`src/rtl/rx_frame_ctrl_pkg.sv`:
```
// Shared definitions for the receive frame sequencer.
//   fr_state_e  : one-hot FSM encodings
//   INFO_W      : frame record width {cnt, ms, acq}
//   CNT_LSB     : bit offset of the byte count field
//   MS_LSB      : bit offset of the millisecond stamp field
//   pack_info() : assembles a frame record from its fields
package rx_frame_pkg;

  typedef enum logic [2:0] {
    FR_IDLE  = 3'b001,
    FR_RECV  = 3'b010,
    FR_CLOSE = 3'b100
  } fr_state_e;

  localparam int INFO_W  = 28;
  localparam int CNT_LSB = 16;
  localparam int MS_LSB  = 4;

  function automatic logic [INFO_W-1:0] pack_info(input logic [11:0] cnt,
                                                  input logic [11:0] ms,
                                                  input logic [3:0]  acq);
    logic [INFO_W-1:0] info;
    info = '0;
    info[INFO_W-1:CNT_LSB] = cnt;
    info[CNT_LSB-1:MS_LSB] = ms;
    info[MS_LSB-1:0]       = acq;
    return info;
  endfunction

endpackage

```
`src/rtl/rx_frame_ctrl_if.sv`:
```
// Register-side frame record interface.
//   n_RxFrameInfo_Rd_i : active-low one-clock pop strobe (register side drives)
//   RxFrameInfo_o      : head record, 0 when empty
//   p_RxFrame_Empty_o  : FIFO empty
//   p_RxFrame_Full_o   : FIFO full
//   p_RxFrameOver_o    : sticky overflow, a closed frame was dropped
//   FrameLevel_o       : number of records held
// master = register file side, slave = rx_frame_ctrl.
interface rx_frame_ctrl_if #(
  parameter int AW = 2
);
  import rx_frame_pkg::*;

  logic              n_RxFrameInfo_Rd_i;
  logic [INFO_W-1:0] RxFrameInfo_o;
  logic              p_RxFrame_Empty_o;
  logic              p_RxFrame_Full_o;
  logic              p_RxFrameOver_o;
  logic [AW:0]       FrameLevel_o;

  modport master (
    output n_RxFrameInfo_Rd_i,
    input  RxFrameInfo_o, p_RxFrame_Empty_o, p_RxFrame_Full_o,
           p_RxFrameOver_o, FrameLevel_o
  );

  modport slave (
    input  n_RxFrameInfo_Rd_i,
    output RxFrameInfo_o, p_RxFrame_Empty_o, p_RxFrame_Full_o,
           p_RxFrameOver_o, FrameLevel_o
  );

endinterface

```
`src/rtl/rx_frame_ctrl_fifo.sv`:
```
// frame_info_fifo: DEPTH x INFO_W show-ahead synchronous FIFO for frame records.
//   clk, rst : clock, async active-low reset
//   clr_n    : sync clear of contents and overflow flag, beats write/pop
//   wr, din  : write request and record
//   rd_n     : active-low pop strobe, ignored when empty
//   dout     : head record, 0 when empty
//   empty, full, over, level : status
module frame_info_fifo
  import rx_frame_pkg::*;
#(
  parameter int DEPTH = 4,
  parameter int AW    = 2
) (
  input  logic              clk,
  input  logic              rst,
  input  logic              clr_n,
  input  logic              wr,
  input  logic [INFO_W-1:0] din,
  input  logic              rd_n,
  output logic [INFO_W-1:0] dout,
  output logic              empty,
  output logic              full,
  output logic              over,
  output logic [AW:0]       level
);

  logic [AW:0]       wr_ptr, rd_ptr;
  logic [INFO_W-1:0] mem [DEPTH];
  logic              rd_fire, wr_fire, drop;

  assign empty = (wr_ptr == rd_ptr);
  assign full  = (wr_ptr[AW] != rd_ptr[AW]) && (wr_ptr[AW-1:0] == rd_ptr[AW-1:0]);
  assign level = wr_ptr - rd_ptr;
  assign dout  = empty ? '0 : mem[rd_ptr[AW-1:0]];

  // A pop in the same cycle frees the head slot, so a write into a full FIFO
  // lands in the slot being vacated and nothing is lost.
  assign rd_fire = !rd_n && !empty;
  assign wr_fire = wr && (!full || rd_fire);
  assign drop    = wr && full && !rd_fire;

  always_ff @(posedge clk or negedge rst) begin
    if (!rst) begin
      wr_ptr <= '0;
      rd_ptr <= '0;
      over   <= 1'b0;
    end else if (!clr_n) begin
      wr_ptr <= '0;
      rd_ptr <= '0;
      over   <= 1'b0;
    end else begin
      if (wr_fire) wr_ptr <= wr_ptr + 1'b1;
      if (rd_fire) rd_ptr <= rd_ptr + 1'b1;
      if (drop)    over   <= 1'b1;
    end
  end

  always_ff @(posedge clk) begin
    if (clr_n && wr_fire) mem[wr_ptr[AW-1:0]] <= din;
  end

endmodule

```
`src/rtl/rx_frame_ctrl.sv`:
```
// rx_frame_ctrl: frame sequencer beside the UART receive path.
// Counts bytes, closes a frame after an idle gap of baud periods and queues
// a {cnt, ms, acq} record per closed frame.
//   clk, rst                : clock, async active-low reset
//   p_Enable_i              : receiver enable, low aborts frame
//   p_FrameFunctionEnable_i : frame function enable, low aborts frame
//   n_Clr_i                 : active-low sync clear of FIFO, over flag, frame
//   Byte_Synch_i            : one pulse per received byte
//   BaudSig_i               : one pulse per baud period
//   GapBaudNum_i            : idle baud periods closing a frame (0 acts as 1)
//   acqurate_stamp_i        : 0.1 ms stamp
//   millisecond_stamp_i     : ms stamp
//   p_FrameEnd_o            : pulse in the CLOSE cycle
//   bus                     : record read interface (slave side)
//
// state    | meaning
// FR_IDLE  | no frame in progress, waiting for first byte
// FR_RECV  | counting bytes, counting idle baud periods
// FR_CLOSE | one cycle: push record (or flag overflow), pulse frame end
module rx_frame_ctrl
  import rx_frame_pkg::*;
#(
  parameter int DEPTH = 4,
  parameter int AW    = 2
) (
  input  logic        clk,
  input  logic        rst,
  input  logic        p_Enable_i,
  input  logic        p_FrameFunctionEnable_i,
  input  logic        n_Clr_i,
  input  logic        Byte_Synch_i,
  input  logic        BaudSig_i,
  input  logic [7:0]  GapBaudNum_i,
  input  logic [3:0]  acqurate_stamp_i,
  input  logic [11:0] millisecond_stamp_i,
  output logic        p_FrameEnd_o,
  rx_frame_ctrl_if.slave bus
);

  fr_state_e   state_q, state_d;
  logic [11:0] cnt_q, cnt_d;
  logic [7:0]  gap_q, gap_d;
  logic [11:0] ms_q, ms_d;
  logic [3:0]  acq_q, acq_d;
  logic        run, wr;
  logic [7:0]  gap_lim;
  logic [8:0]  gap_inc;

  assign run     = p_Enable_i && p_FrameFunctionEnable_i && n_Clr_i;
  assign gap_lim = (GapBaudNum_i == 8'd0) ? 8'd1 : GapBaudNum_i;
  assign gap_inc = {1'b0, gap_q} + 9'd1;

  always_ff @(posedge clk or negedge rst) begin
    if (!rst) begin
      state_q <= FR_IDLE;
      cnt_q   <= '0;
      gap_q   <= '0;
      ms_q    <= '0;
      acq_q   <= '0;
    end else begin
      state_q <= state_d;
      cnt_q   <= cnt_d;
      gap_q   <= gap_d;
      ms_q    <= ms_d;
      acq_q   <= acq_d;
    end
  end

  always_comb begin
    state_d      = state_q;
    cnt_d        = cnt_q;
    gap_d        = gap_q;
    ms_d         = ms_q;
    acq_d        = acq_q;
    p_FrameEnd_o = 1'b0;
    wr           = 1'b0;
    if (!run) begin
      state_d = FR_IDLE;
      cnt_d   = '0;
      gap_d   = '0;
    end else begin
      case (state_q)
        FR_IDLE: begin
          if (Byte_Synch_i) begin
            state_d = FR_RECV;
            cnt_d   = 12'd1;
            gap_d   = '0;
            ms_d    = millisecond_stamp_i;
            acq_d   = acqurate_stamp_i;
          end
        end
        FR_RECV: begin
          // a byte outranks a coincident baud tick and restarts the gap
          if (Byte_Synch_i) begin
            if (cnt_q != 12'hFFF) cnt_d = cnt_q + 12'd1;
            gap_d = '0;
            ms_d  = millisecond_stamp_i;
            acq_d = acqurate_stamp_i;
          end else if (BaudSig_i) begin
            // >= so a limit lowered mid-frame still closes the frame
            if (gap_inc >= {1'b0, gap_lim}) begin
              state_d = FR_CLOSE;
              gap_d   = '0;
            end else begin
              gap_d = gap_inc[7:0];
            end
          end
        end
        FR_CLOSE: begin
          p_FrameEnd_o = 1'b1;
          wr           = 1'b1;
          gap_d        = '0;
          if (Byte_Synch_i) begin
            state_d = FR_RECV;
            cnt_d   = 12'd1;
            ms_d    = millisecond_stamp_i;
            acq_d   = acqurate_stamp_i;
          end else begin
            state_d = FR_IDLE;
            cnt_d   = '0;
          end
        end
        default: begin
          state_d = FR_IDLE;
          cnt_d   = '0;
          gap_d   = '0;
        end
      endcase
    end
  end

  frame_info_fifo #(
    .DEPTH (DEPTH),
    .AW    (AW)
  ) u_fifo (
    .clk   (clk),
    .rst   (rst),
    .clr_n (n_Clr_i),
    .wr    (wr),
    .din   (pack_info(cnt_q, ms_q, acq_q)),
    .rd_n  (bus.n_RxFrameInfo_Rd_i),
    .dout  (bus.RxFrameInfo_o),
    .empty (bus.p_RxFrame_Empty_o),
    .full  (bus.p_RxFrame_Full_o),
    .over  (bus.p_RxFrameOver_o),
    .level (bus.FrameLevel_o)
  );

endmodule

```
`src/flat_wrapper.sv`:
```
// flat-port wrapper written by rule: the top's interface ports become plain ports
module rx_frame_ctrl_flat import rx_frame_pkg::*;
#(
  parameter int DEPTH = 4,
  parameter int AW    = 2
)
  (clk, rst, p_Enable_i, p_FrameFunctionEnable_i, n_Clr_i, Byte_Synch_i, BaudSig_i, GapBaudNum_i, acqurate_stamp_i, millisecond_stamp_i, p_FrameEnd_o, bus_n_RxFrameInfo_Rd_i, bus_RxFrameInfo_o, bus_p_RxFrame_Empty_o, bus_p_RxFrame_Full_o, bus_p_RxFrameOver_o, bus_FrameLevel_o);
  rx_frame_ctrl_if #(.AW(AW)) bus_i ();
  input  logic clk;
  input  logic rst;
  input  logic p_Enable_i;
  input  logic p_FrameFunctionEnable_i;
  input  logic n_Clr_i;
  input  logic Byte_Synch_i;
  input  logic BaudSig_i;
  input  logic [7:0] GapBaudNum_i;
  input  logic [3:0] acqurate_stamp_i;
  input  logic [11:0] millisecond_stamp_i;
  output logic p_FrameEnd_o;
  input wire logic [$bits(bus_i.n_RxFrameInfo_Rd_i)-1:0] bus_n_RxFrameInfo_Rd_i;
  output wire logic [$bits(bus_i.RxFrameInfo_o)-1:0] bus_RxFrameInfo_o;
  output wire logic [$bits(bus_i.p_RxFrame_Empty_o)-1:0] bus_p_RxFrame_Empty_o;
  output wire logic [$bits(bus_i.p_RxFrame_Full_o)-1:0] bus_p_RxFrame_Full_o;
  output wire logic [$bits(bus_i.p_RxFrameOver_o)-1:0] bus_p_RxFrameOver_o;
  output wire logic [$bits(bus_i.FrameLevel_o)-1:0] bus_FrameLevel_o;
  assign bus_i.n_RxFrameInfo_Rd_i = bus_n_RxFrameInfo_Rd_i;
  assign bus_RxFrameInfo_o = bus_i.RxFrameInfo_o;
  assign bus_p_RxFrame_Empty_o = bus_i.p_RxFrame_Empty_o;
  assign bus_p_RxFrame_Full_o = bus_i.p_RxFrame_Full_o;
  assign bus_p_RxFrameOver_o = bus_i.p_RxFrameOver_o;
  assign bus_FrameLevel_o = bus_i.FrameLevel_o;
  rx_frame_ctrl #(.DEPTH(DEPTH), .AW(AW)) u_core (.clk(clk), .rst(rst), .p_Enable_i(p_Enable_i), .p_FrameFunctionEnable_i(p_FrameFunctionEnable_i), .n_Clr_i(n_Clr_i), .Byte_Synch_i(Byte_Synch_i), .BaudSig_i(BaudSig_i), .GapBaudNum_i(GapBaudNum_i), .acqurate_stamp_i(acqurate_stamp_i), .millisecond_stamp_i(millisecond_stamp_i), .p_FrameEnd_o(p_FrameEnd_o), .bus(bus_i));
endmodule
```
`config.mk`:
```
export PLATFORM = ihp-sg13g2
export DESIGN_NAME = rx_frame_ctrl_flat
export DESIGN_NICKNAME = d
export VERILOG_FILES = /design/src/rtl/rx_frame_ctrl_pkg.sv /design/src/rtl/rx_frame_ctrl_if.sv /design/src/rtl/rx_frame_ctrl_fifo.sv /design/src/rtl/rx_frame_ctrl.sv /design/src/flat_wrapper.sv
export SDC_FILE = /design/constraint.sdc
export NUM_CORES = 1
export LEC_CHECK = 0
export BUFFER_PORTS_ARGS = -buffer_cell sg13g2_buf_2
export CAP_MARGIN = 20
export CELL_PAD_IN_SITES_DETAIL_PLACEMENT = 0
export CELL_PAD_IN_SITES_GLOBAL_PLACEMENT = 1
export CORE_ASPECT_RATIO = 1.25
export CORE_UTILIZATION = 30
export CTS_CLUSTER_DIAMETER = 200
export CTS_CLUSTER_SIZE = 5
export DETAILED_ROUTE_END_ITERATION = 6
export PLACE_DENSITY_LB_ADDON = 0.1
export SYNTH_ARGS = -nofsm -noshare
export SYNTH_HDL_FRONTEND = slang
export SYNTH_HIERARCHICAL = 1
export SYNTH_SLANG_ARGS = --single-unit
```
`constraint.sdc`:
```
create_clock -name clk -period 1.66 [get_ports clk]
set_input_delay 0.083 -clock clk [delete_from_list [all_inputs] [get_ports clk]]
set_output_delay 0.083 -clock clk [all_outputs]
set_load 0.02 [all_outputs]
```
==> results of run 1 <==
## Yosys cell counts, types with 2 or more instances
| master | n |
|---|---|
| xnor2_1 | 7 |
| mux2_1 | 133 |
| inv_1 | 16 |
| a21o_1 | 4 |
| buf_1 | 15 |
| or3_1 | 2 |
| nand2b_1 | 10 |
| nand4_1 | 11 |
| o21ai_1 | 32 |
| nand2_1 | 20 |
| dfrbpq_1 | 158 |
| nor2_1 | 29 |
| or2_1 | 3 |
| a21oi_1 | 21 |
| nor3_2 | 3 |
| buf_4 | 11 |
| nor4_1 | 4 |
| nand3_1 | 12 |
| buf_2 | 10 |
| nand3b_1 | 5 |
| mux4_1 | 28 |
| a22oi_1 | 4 |
| a221oi_1 | 8 |
| xor2_1 | 6 |
| buf_8 | 4 |
| nor2b_1 | 11 |
| and3_1 | 8 |
| nor2b_2 | 2 |
| nor3_1 | 6 |
| and2_1 | 43 |
## sequential cells by signal, indices dropped and copies added, names as in the netlist
register / count
u_core/u_fifo/mem: 112
u_core/cnt_q: 12
u_core/ms_q: 12
u_core/gap_q: 8
u_core/acq_q: 4
u_core/state_q: 3
u_core/u_fifo/rd_ptr: 3
u_core/u_fifo/wr_ptr: 3
u_core/u_fifo/over: 1
## power groups by stage
stage / Sequential, mW / Clock, mW / Combinational [mW]
final: 5.35 / 4.13 / 0.217
after global routing: 5.36 / 4.38 / 0.243
after CTS: 5.36 / 4.21 / 0.218
after detailed placement: 5.40 / 0 / 0.188
after global placement: 5.40 / 0 / 0.188
after floorplan: 5.37 / 0 / 0.113
## logic make-up (layout without fill, tap and decap cells)
family,after synthesis,count (layout),share of synthesized area
multiplexers,162,162,0.244
AND/OR/NAND/NOR,173,173,0.112
AO/OA/AOI/OAI,70,70,0.0492
buffers and inverters,57,237,0.0409
other,1,112,0.000506
XOR/XNOR,13,13,0.0132
flip-flops,158,158,0.540
## final cells by class
class	instances	area share
flip-flops and latches	158	0.434
tie cells	112	0.0456
inverters	16	0.00489
multi-input cells	418	0.337
repair buffers	170	0.0935
clock buffers	49	0.0844
clock inverters	2	0.000611
## worst max-delay path: stages, from the launching register on
cell and delay (ns):
dfrbpq_1 0.20, buf_2 0.15, buf_2 0.16, buf_2 0.18, mux4_1 0.18, and2_1 0.09, buf_2 0.09
## worst min path at each step
stage | from | end | slack, ns | cells past startpoint
5_1_grt | GapBaudNum_i[5] | u_core/state_q[2] | 0.06 | 4
3_5_place_dp | acqurate_stamp_i[2] | u_core/acq_q[2] | 0.27 | 2
2_1_floorplan | rst | u_core/acq_q[0] | 0.18 | 0
6_report | GapBaudNum_i[5] | u_core/state_q[2] | 0.06 | 4
3_3_place_gp | millisecond_stamp_i[0] | u_core/ms_q[0] | 0.27 | 2
4_1_cts | GapBaudNum_i[5] | u_core/state_q[2] | 0.03 | 4
## layer usage
metal,vias to the layer above,share of wire
Metal2,2355,0.54
Metal5,-,0
Metal3,13,0.45
Metal1,2918,-
Metal4,0,0.0024
## metrics by stage
stage | cell area (um2) | power, mW
6_report | 17800 | 9.70
2_1_floorplan | 15100 | 5.48
4_1_cts | 17800 | 9.78
3_3_place_gp | 15900 | 5.58
5_1_grt | 17800 | 9.99
3_5_place_dp | 15900 | 5.59
## repair_timing
action | 4_1_cts | 5_1_grt
setup endpoints to repair | 22 | 32
hold buffers | 19 | 0
pin swaps | 0 | 3
hold endpoints to repair | 20 | 0
gates resized for setup | 8 | 2
setup buffers | 0 | 3
==> flow_metrics.py, run 1 <==
metrics = {
    "status": {
        "status": "finished with violations",
        "violations": "fanout limit",
    },
    "global_routing": {
        "grt_max_degree": 17,
        "grt_first_pass_wirelength_mm": 42.7,
        "antenna_found_initial": 0,
        "use_metal4": 0,
        "grt_usage": 0.0583,
        "grt_pass1_vias": 5960,
        "globalRoutemetal2Util": 0.144,
        "gr-usage-metal3": 0.0946,
        "grt_most_used_layer": "Metal2",
        "overflow": 0,
    },
    "sta": {
        "fanout_violations": 1,
        "report.final.slew_viol_count": 0,
        "tightest_slew_ns": 0.288,
        "hold_ws_ns": 0.0608,
        "min_period_over_period": 0.908,
        "worst_slack_ns": 0.153,
        "fmax_mhz": 664,
        "setup_tns_ns": 0,
        "setup_viol": 0,
        "fin_skew_ns": 0.00565,
        "layout_min_cycle_time_ns": 1.51,
        "rsz0062_at_grt": "no",
        "relSlewSlack": 0.885,
        "hold_viol_final": 0,
    },
    "power_and_ir_drop": {
        "combPwrFrac": 0.022,
        "p_seq_frac": 0.552,
        "p_leak_nw": 1940,
        "switching_share": 0.150,
        "p_sw_mw": 1.45,
        "power_density_nw_per_um2": 544,
        "p_clk_frac": 0.426,
        "ir_drop_v": 0.00836,
        "p_int_mw": 8.24,
    },
    "synth": {
        "synth_area_leaders": "dfrbpq_1, mux2_1, mux4_1",
        "synth_top_area_frac": 0.540,
        "ys_seq_elements": 158,
        "synth_cells": 634,
        "avgSynthCellArea_um2": 22.6,
        "synth_area_um2": 14300,
        "synth.largest_area_cell": "dfrbpq_1",
        "synthFlopType": "dfrbpq_1",
        "seq_area_frac_synth": 0.540,
        "synth_cell_types": 38,
        "ys_warn_count": 5,
    },
    "worst_setup_path": {
        "arrival_ns": 1.42,
        "crit_type": "flop to primary output",
        "rr_endpoint": "u_core/u_fifo/mem[2][4]",
        "reg2reg_from": "u_core/state_q[2]",
        "cp.required_ns": 1.58,
        "start_kind": "flop",
        "crit_fanout": 7,
        "rr_worst_depth": 8,
        "cp-end-kind": "primary output",
        "worstSetupEndpoint": "bus_RxFrameInfo_o[9]",
        "startpoint": "u_core/u_fifo/rd_ptr[1]",
        "r2r_slack_ns": 0.16,
    },
    "cells_and_area": {
        "fill_cells": 2921,
        "register_area_um2": 7740,
        "fin_nets": 957,
        "multi_input_area_um2": 6000,
        "fin_cells": 925,
        "layout_commonest_cell": "dfrbpq_1",
        "final_cell_mix": "dfrbpq_1, mux2_1, tiehi",
        "syn_to_final_growth_pct": 24.3,
        "fin_util": 0.378,
        "layout-drive-gt1-share": 0.166,
        "diodes": 0,
    },
    "floorplan": {
        "io_pins": 67,
        "row_count": 64,
        "start_util": 0.304,
        "tap_cells": 0,
        "core_area_um2": 47100,
        "die_y_um": 279,
        "die-area_um2": 64400,
        "die-width_um": 231,
    },
    "cts": {
        "htreeDepth": 5,
        "cts_buffers": 49,
        "cts.clk_slew.worst_paths_ns": 0.02,
        "clockRootBuffer": "buf_8",
        "insertion_delay_ns": 0.37,
        "cts_tree": "done",
        "clock-sinks": 158,
        "clockBufferDepth": 3,
    },
    "route": {
        "drt-initial-drc-count": 156,
        "wl_metal3_mm": 12.5,
        "routed_wl_mm": 27.7,
        "first_pass_iters": 4,
        "wl_metal4_um": 66,
        "vias": 5286,
        "wire_per_inst_um": 29.9,
        "ant_nets": 0,
        "metal2Wirelength_mm": 15.1,
        "viasPerCell": 5.71,
        "drc_errors": 0,
    },
    "placed_design": {
        "port_buffers": 66,
        "place_inst": 852,
        "dp_slack_ns": 0.0885,
        "gp_congestion": 0.479,
        "dp_hpwl_mm": 20.9,
    },
    "job": {
        "max-cap-violations": 0,
    },
    "worst_hold_path": {
        "min_path_type": "primary input to flop",
    },
}
Note: power is estimated with default switching activity, not from simulation.
==> run 2, diff against run 1 <==
- CORE_UTILIZATION: 30 -> 50
- MAX_ROUTING_LAYER: not set -> Metal4
==> run 2 against run 1 <==
Against the previous run:
- critical path depth shrank 1
- die area shrank 35%
- first-iteration DRC count grew 26%
- design area shrank 0.57%
- largest power group unchanged
- sequential power is essentially flat
- cell count shrank 1.1%
- the flow still finishes with violations (fanout limit)
- maximum frequency shrank 2.2%
- critical path type unchanged
==> flow_metrics.py, run 2 (synthesized netlist as in run 1, its figures left out) <==
metrics = {
    "route": {
        "drc_errors": 0,
        "viasPerCell": 5.99,
        "drt-initial-drc-count": 196,
        "vias": 5477,
        "wire_per_inst_um": 26.6,
        "ant_nets": 0,
        "routed_wl_mm": 24.4,
        "first_pass_iters": 5,
    },
    "cells_and_area": {
        "fin_cells": 915,
        "fill_cells": 1325,
        "layout_commonest_cell": "dfrbpq_1",
        "final_cell_mix": "dfrbpq_1, mux2_1, tiehi",
        "final_area_um2": 17700,
        "fin_nets": 947,
        "layout-drive-gt1-share": 0.164,
        "largest_register_ffs": 112,
        "syn_to_final_growth_pct": 23.6,
        "diodes": 0,
    },
    "floorplan": {
        "tap_cells": 0,
        "row_count": 49,
        "die_y_um": 224,
        "core_area_um2": 27900,
        "io_pins": 67,
        "die-width_um": 186,
        "die-area_um2": 41800,
        "start_util": 0.513,
    },
    "worst_setup_path": {
        "crit_type": "flop to primary output",
        "startpoint": "u_core/u_fifo/rd_ptr[0]",
        "cp.depth": 5,
        "cp_slowest_cell": "mux4_1",
        "path_buf_inv": 3,
        "worstPathCellList": "buf_1 > buf_2 > mux4_1 > and2_1 > buf_2",
        "max_stage_delay_ns": 0.28,
        "cp-end-kind": "primary output",
        "crit_path_frequent_cell": "buf_2",
        "reg2reg_from": "u_core/gap_q[1]",
        "cp.required_ns": 1.58,
        "cpLargestDelayFamily": "buffers and inverters",
        "crit_fanout": 8,
        "start_kind": "flop",
        "arrival_ns": 1.46,
        "rr_worst_depth": 8,
    },
    "sta": {
        "rsz0062_at_grt": "no",
        "report.final.slew_viol_count": 0,
        "layout_min_cycle_time_ns": 1.54,
        "fmax_mhz": 649,
        "fin_skew_ns": 0.00559,
        "min_period_over_period": 0.928,
        "tightest_slew_ns": 0.304,
        "setup_viol": 0,
        "setup_tns_ns": 0,
        "relSlewSlack": 0.879,
        "hold_viol_final": 0,
        "fanout_violations": 1,
    },
    "cts": {
        "clock-sinks": 158,
        "cts_buffers": 49,
        "insertion_delay_ns": 0.37,
        "htreeDepth": 5,
        "cts.clk_slew.worst_paths_ns": 0.02,
        "cts_tree": "done",
        "clockRootBuffer": "buf_8",
        "clockBufferDepth": 3,
    },
    "placed_design": {
        "dp_hpwl_mm": 18.1,
        "place_inst": 842,
        "gp_congestion": 0.610,
        "placed_area_um2": 15800,
        "port_buffers": 66,
    },
    "worst_hold_path": {
        "hold_depth": 4,
        "min_path_type": "primary input to flop",
        "worst_hold_startpoint": "GapBaudNum_i[5]",
    },
    "power_and_ir_drop": {
        "p_leak_nw": 763,
        "power_density_nw_per_um2": 545,
        "ir_drop_v": 0.00579,
    },
    "status": {
        "violations": "fanout limit",
        "status": "finished with violations",
    },
    "job": {
        "max-cap-violations": 0,
    },
    "global_routing": {
        "overflow": 0,
        "grt_first_pass_wirelength_mm": 39.5,
        "grt_usage": 0.110,
        "grt_pass1_vias": 5938,
        "grt_max_degree": 17,
        "antenna_found_initial": 0,
    },
}
==> run 2: tightest hold or removal path, delay by kind of cell <==
kind	cells	cell delay, ns
buf+inv	1	0.08
simple gates	3	0.21
==> run 2: path summary, 6_finish.rpt <==
path,to,slack [ns]
min in group asynchronous,u_core/state_q[1],0.29
min reg2reg,u_core/u_fifo/mem[3][6],0.31
max in group asynchronous,u_core/ms_q[7],0.74
max reg2reg,u_core/gap_q[6],0.15
max,bus_RxFrameInfo_o[10],0.12
min,u_core/state_q[2],0.03
==> run 2: report_power, final <==
part	total [mW]	switching, mW	internal [mW]
sequential	5.35	0.0785	5.28
combinational	0.214	0.105	0.109
clock	4.09	1.23	2.86
total	9.66	1.41	8.24
==> run 2: stage by stage <==
stage	setup slack, ns	hold slack (ns)	utilization	power [mW]
after global routing	0.000535	0.0312	0.635	9.92
after global placement	0.148	0.271	0.567	5.57
after CTS	0.0185	0.0180	0.633	9.70
final	0.119	0.0284	0.635	9.66
after floorplan	0.0605	0.180	-	5.48
after detailed placement	0.147	0.272	0.567	5.58
==> run 2: repair_timing <==
item	4_1_cts	5_1_grt
hold buffers	20	0
setup buffers	0	2
setup endpoints to repair	29	53
resized for setup	5	7
pin swaps	0	2
hold endpoints to repair	21	0
==> run 2: layout make-up <==
cell class              count  area [um2]  share of cell area
clock buffers              49        1500              0.0849
clock inverters             2        10.9            0.000614
inverters                  16        87.1             0.00491
multi-input cells         418        6010               0.339
flip-flops and latches    158        7740               0.437
tie cells                 112         813              0.0459
repair buffers            160        1560              0.0879
==> run 2: per-layer routing <==
layer   global-route usage  part of all wire  wire (um)  vias to the layer above
Metal2               0.200              0.55      13400                     2532
Metal1                   -                 -          -                     2889
Metal4                   0             0.010        249                        0
Metal5                   -                 0          0                        -
Metal3               0.127              0.44      10700                       56
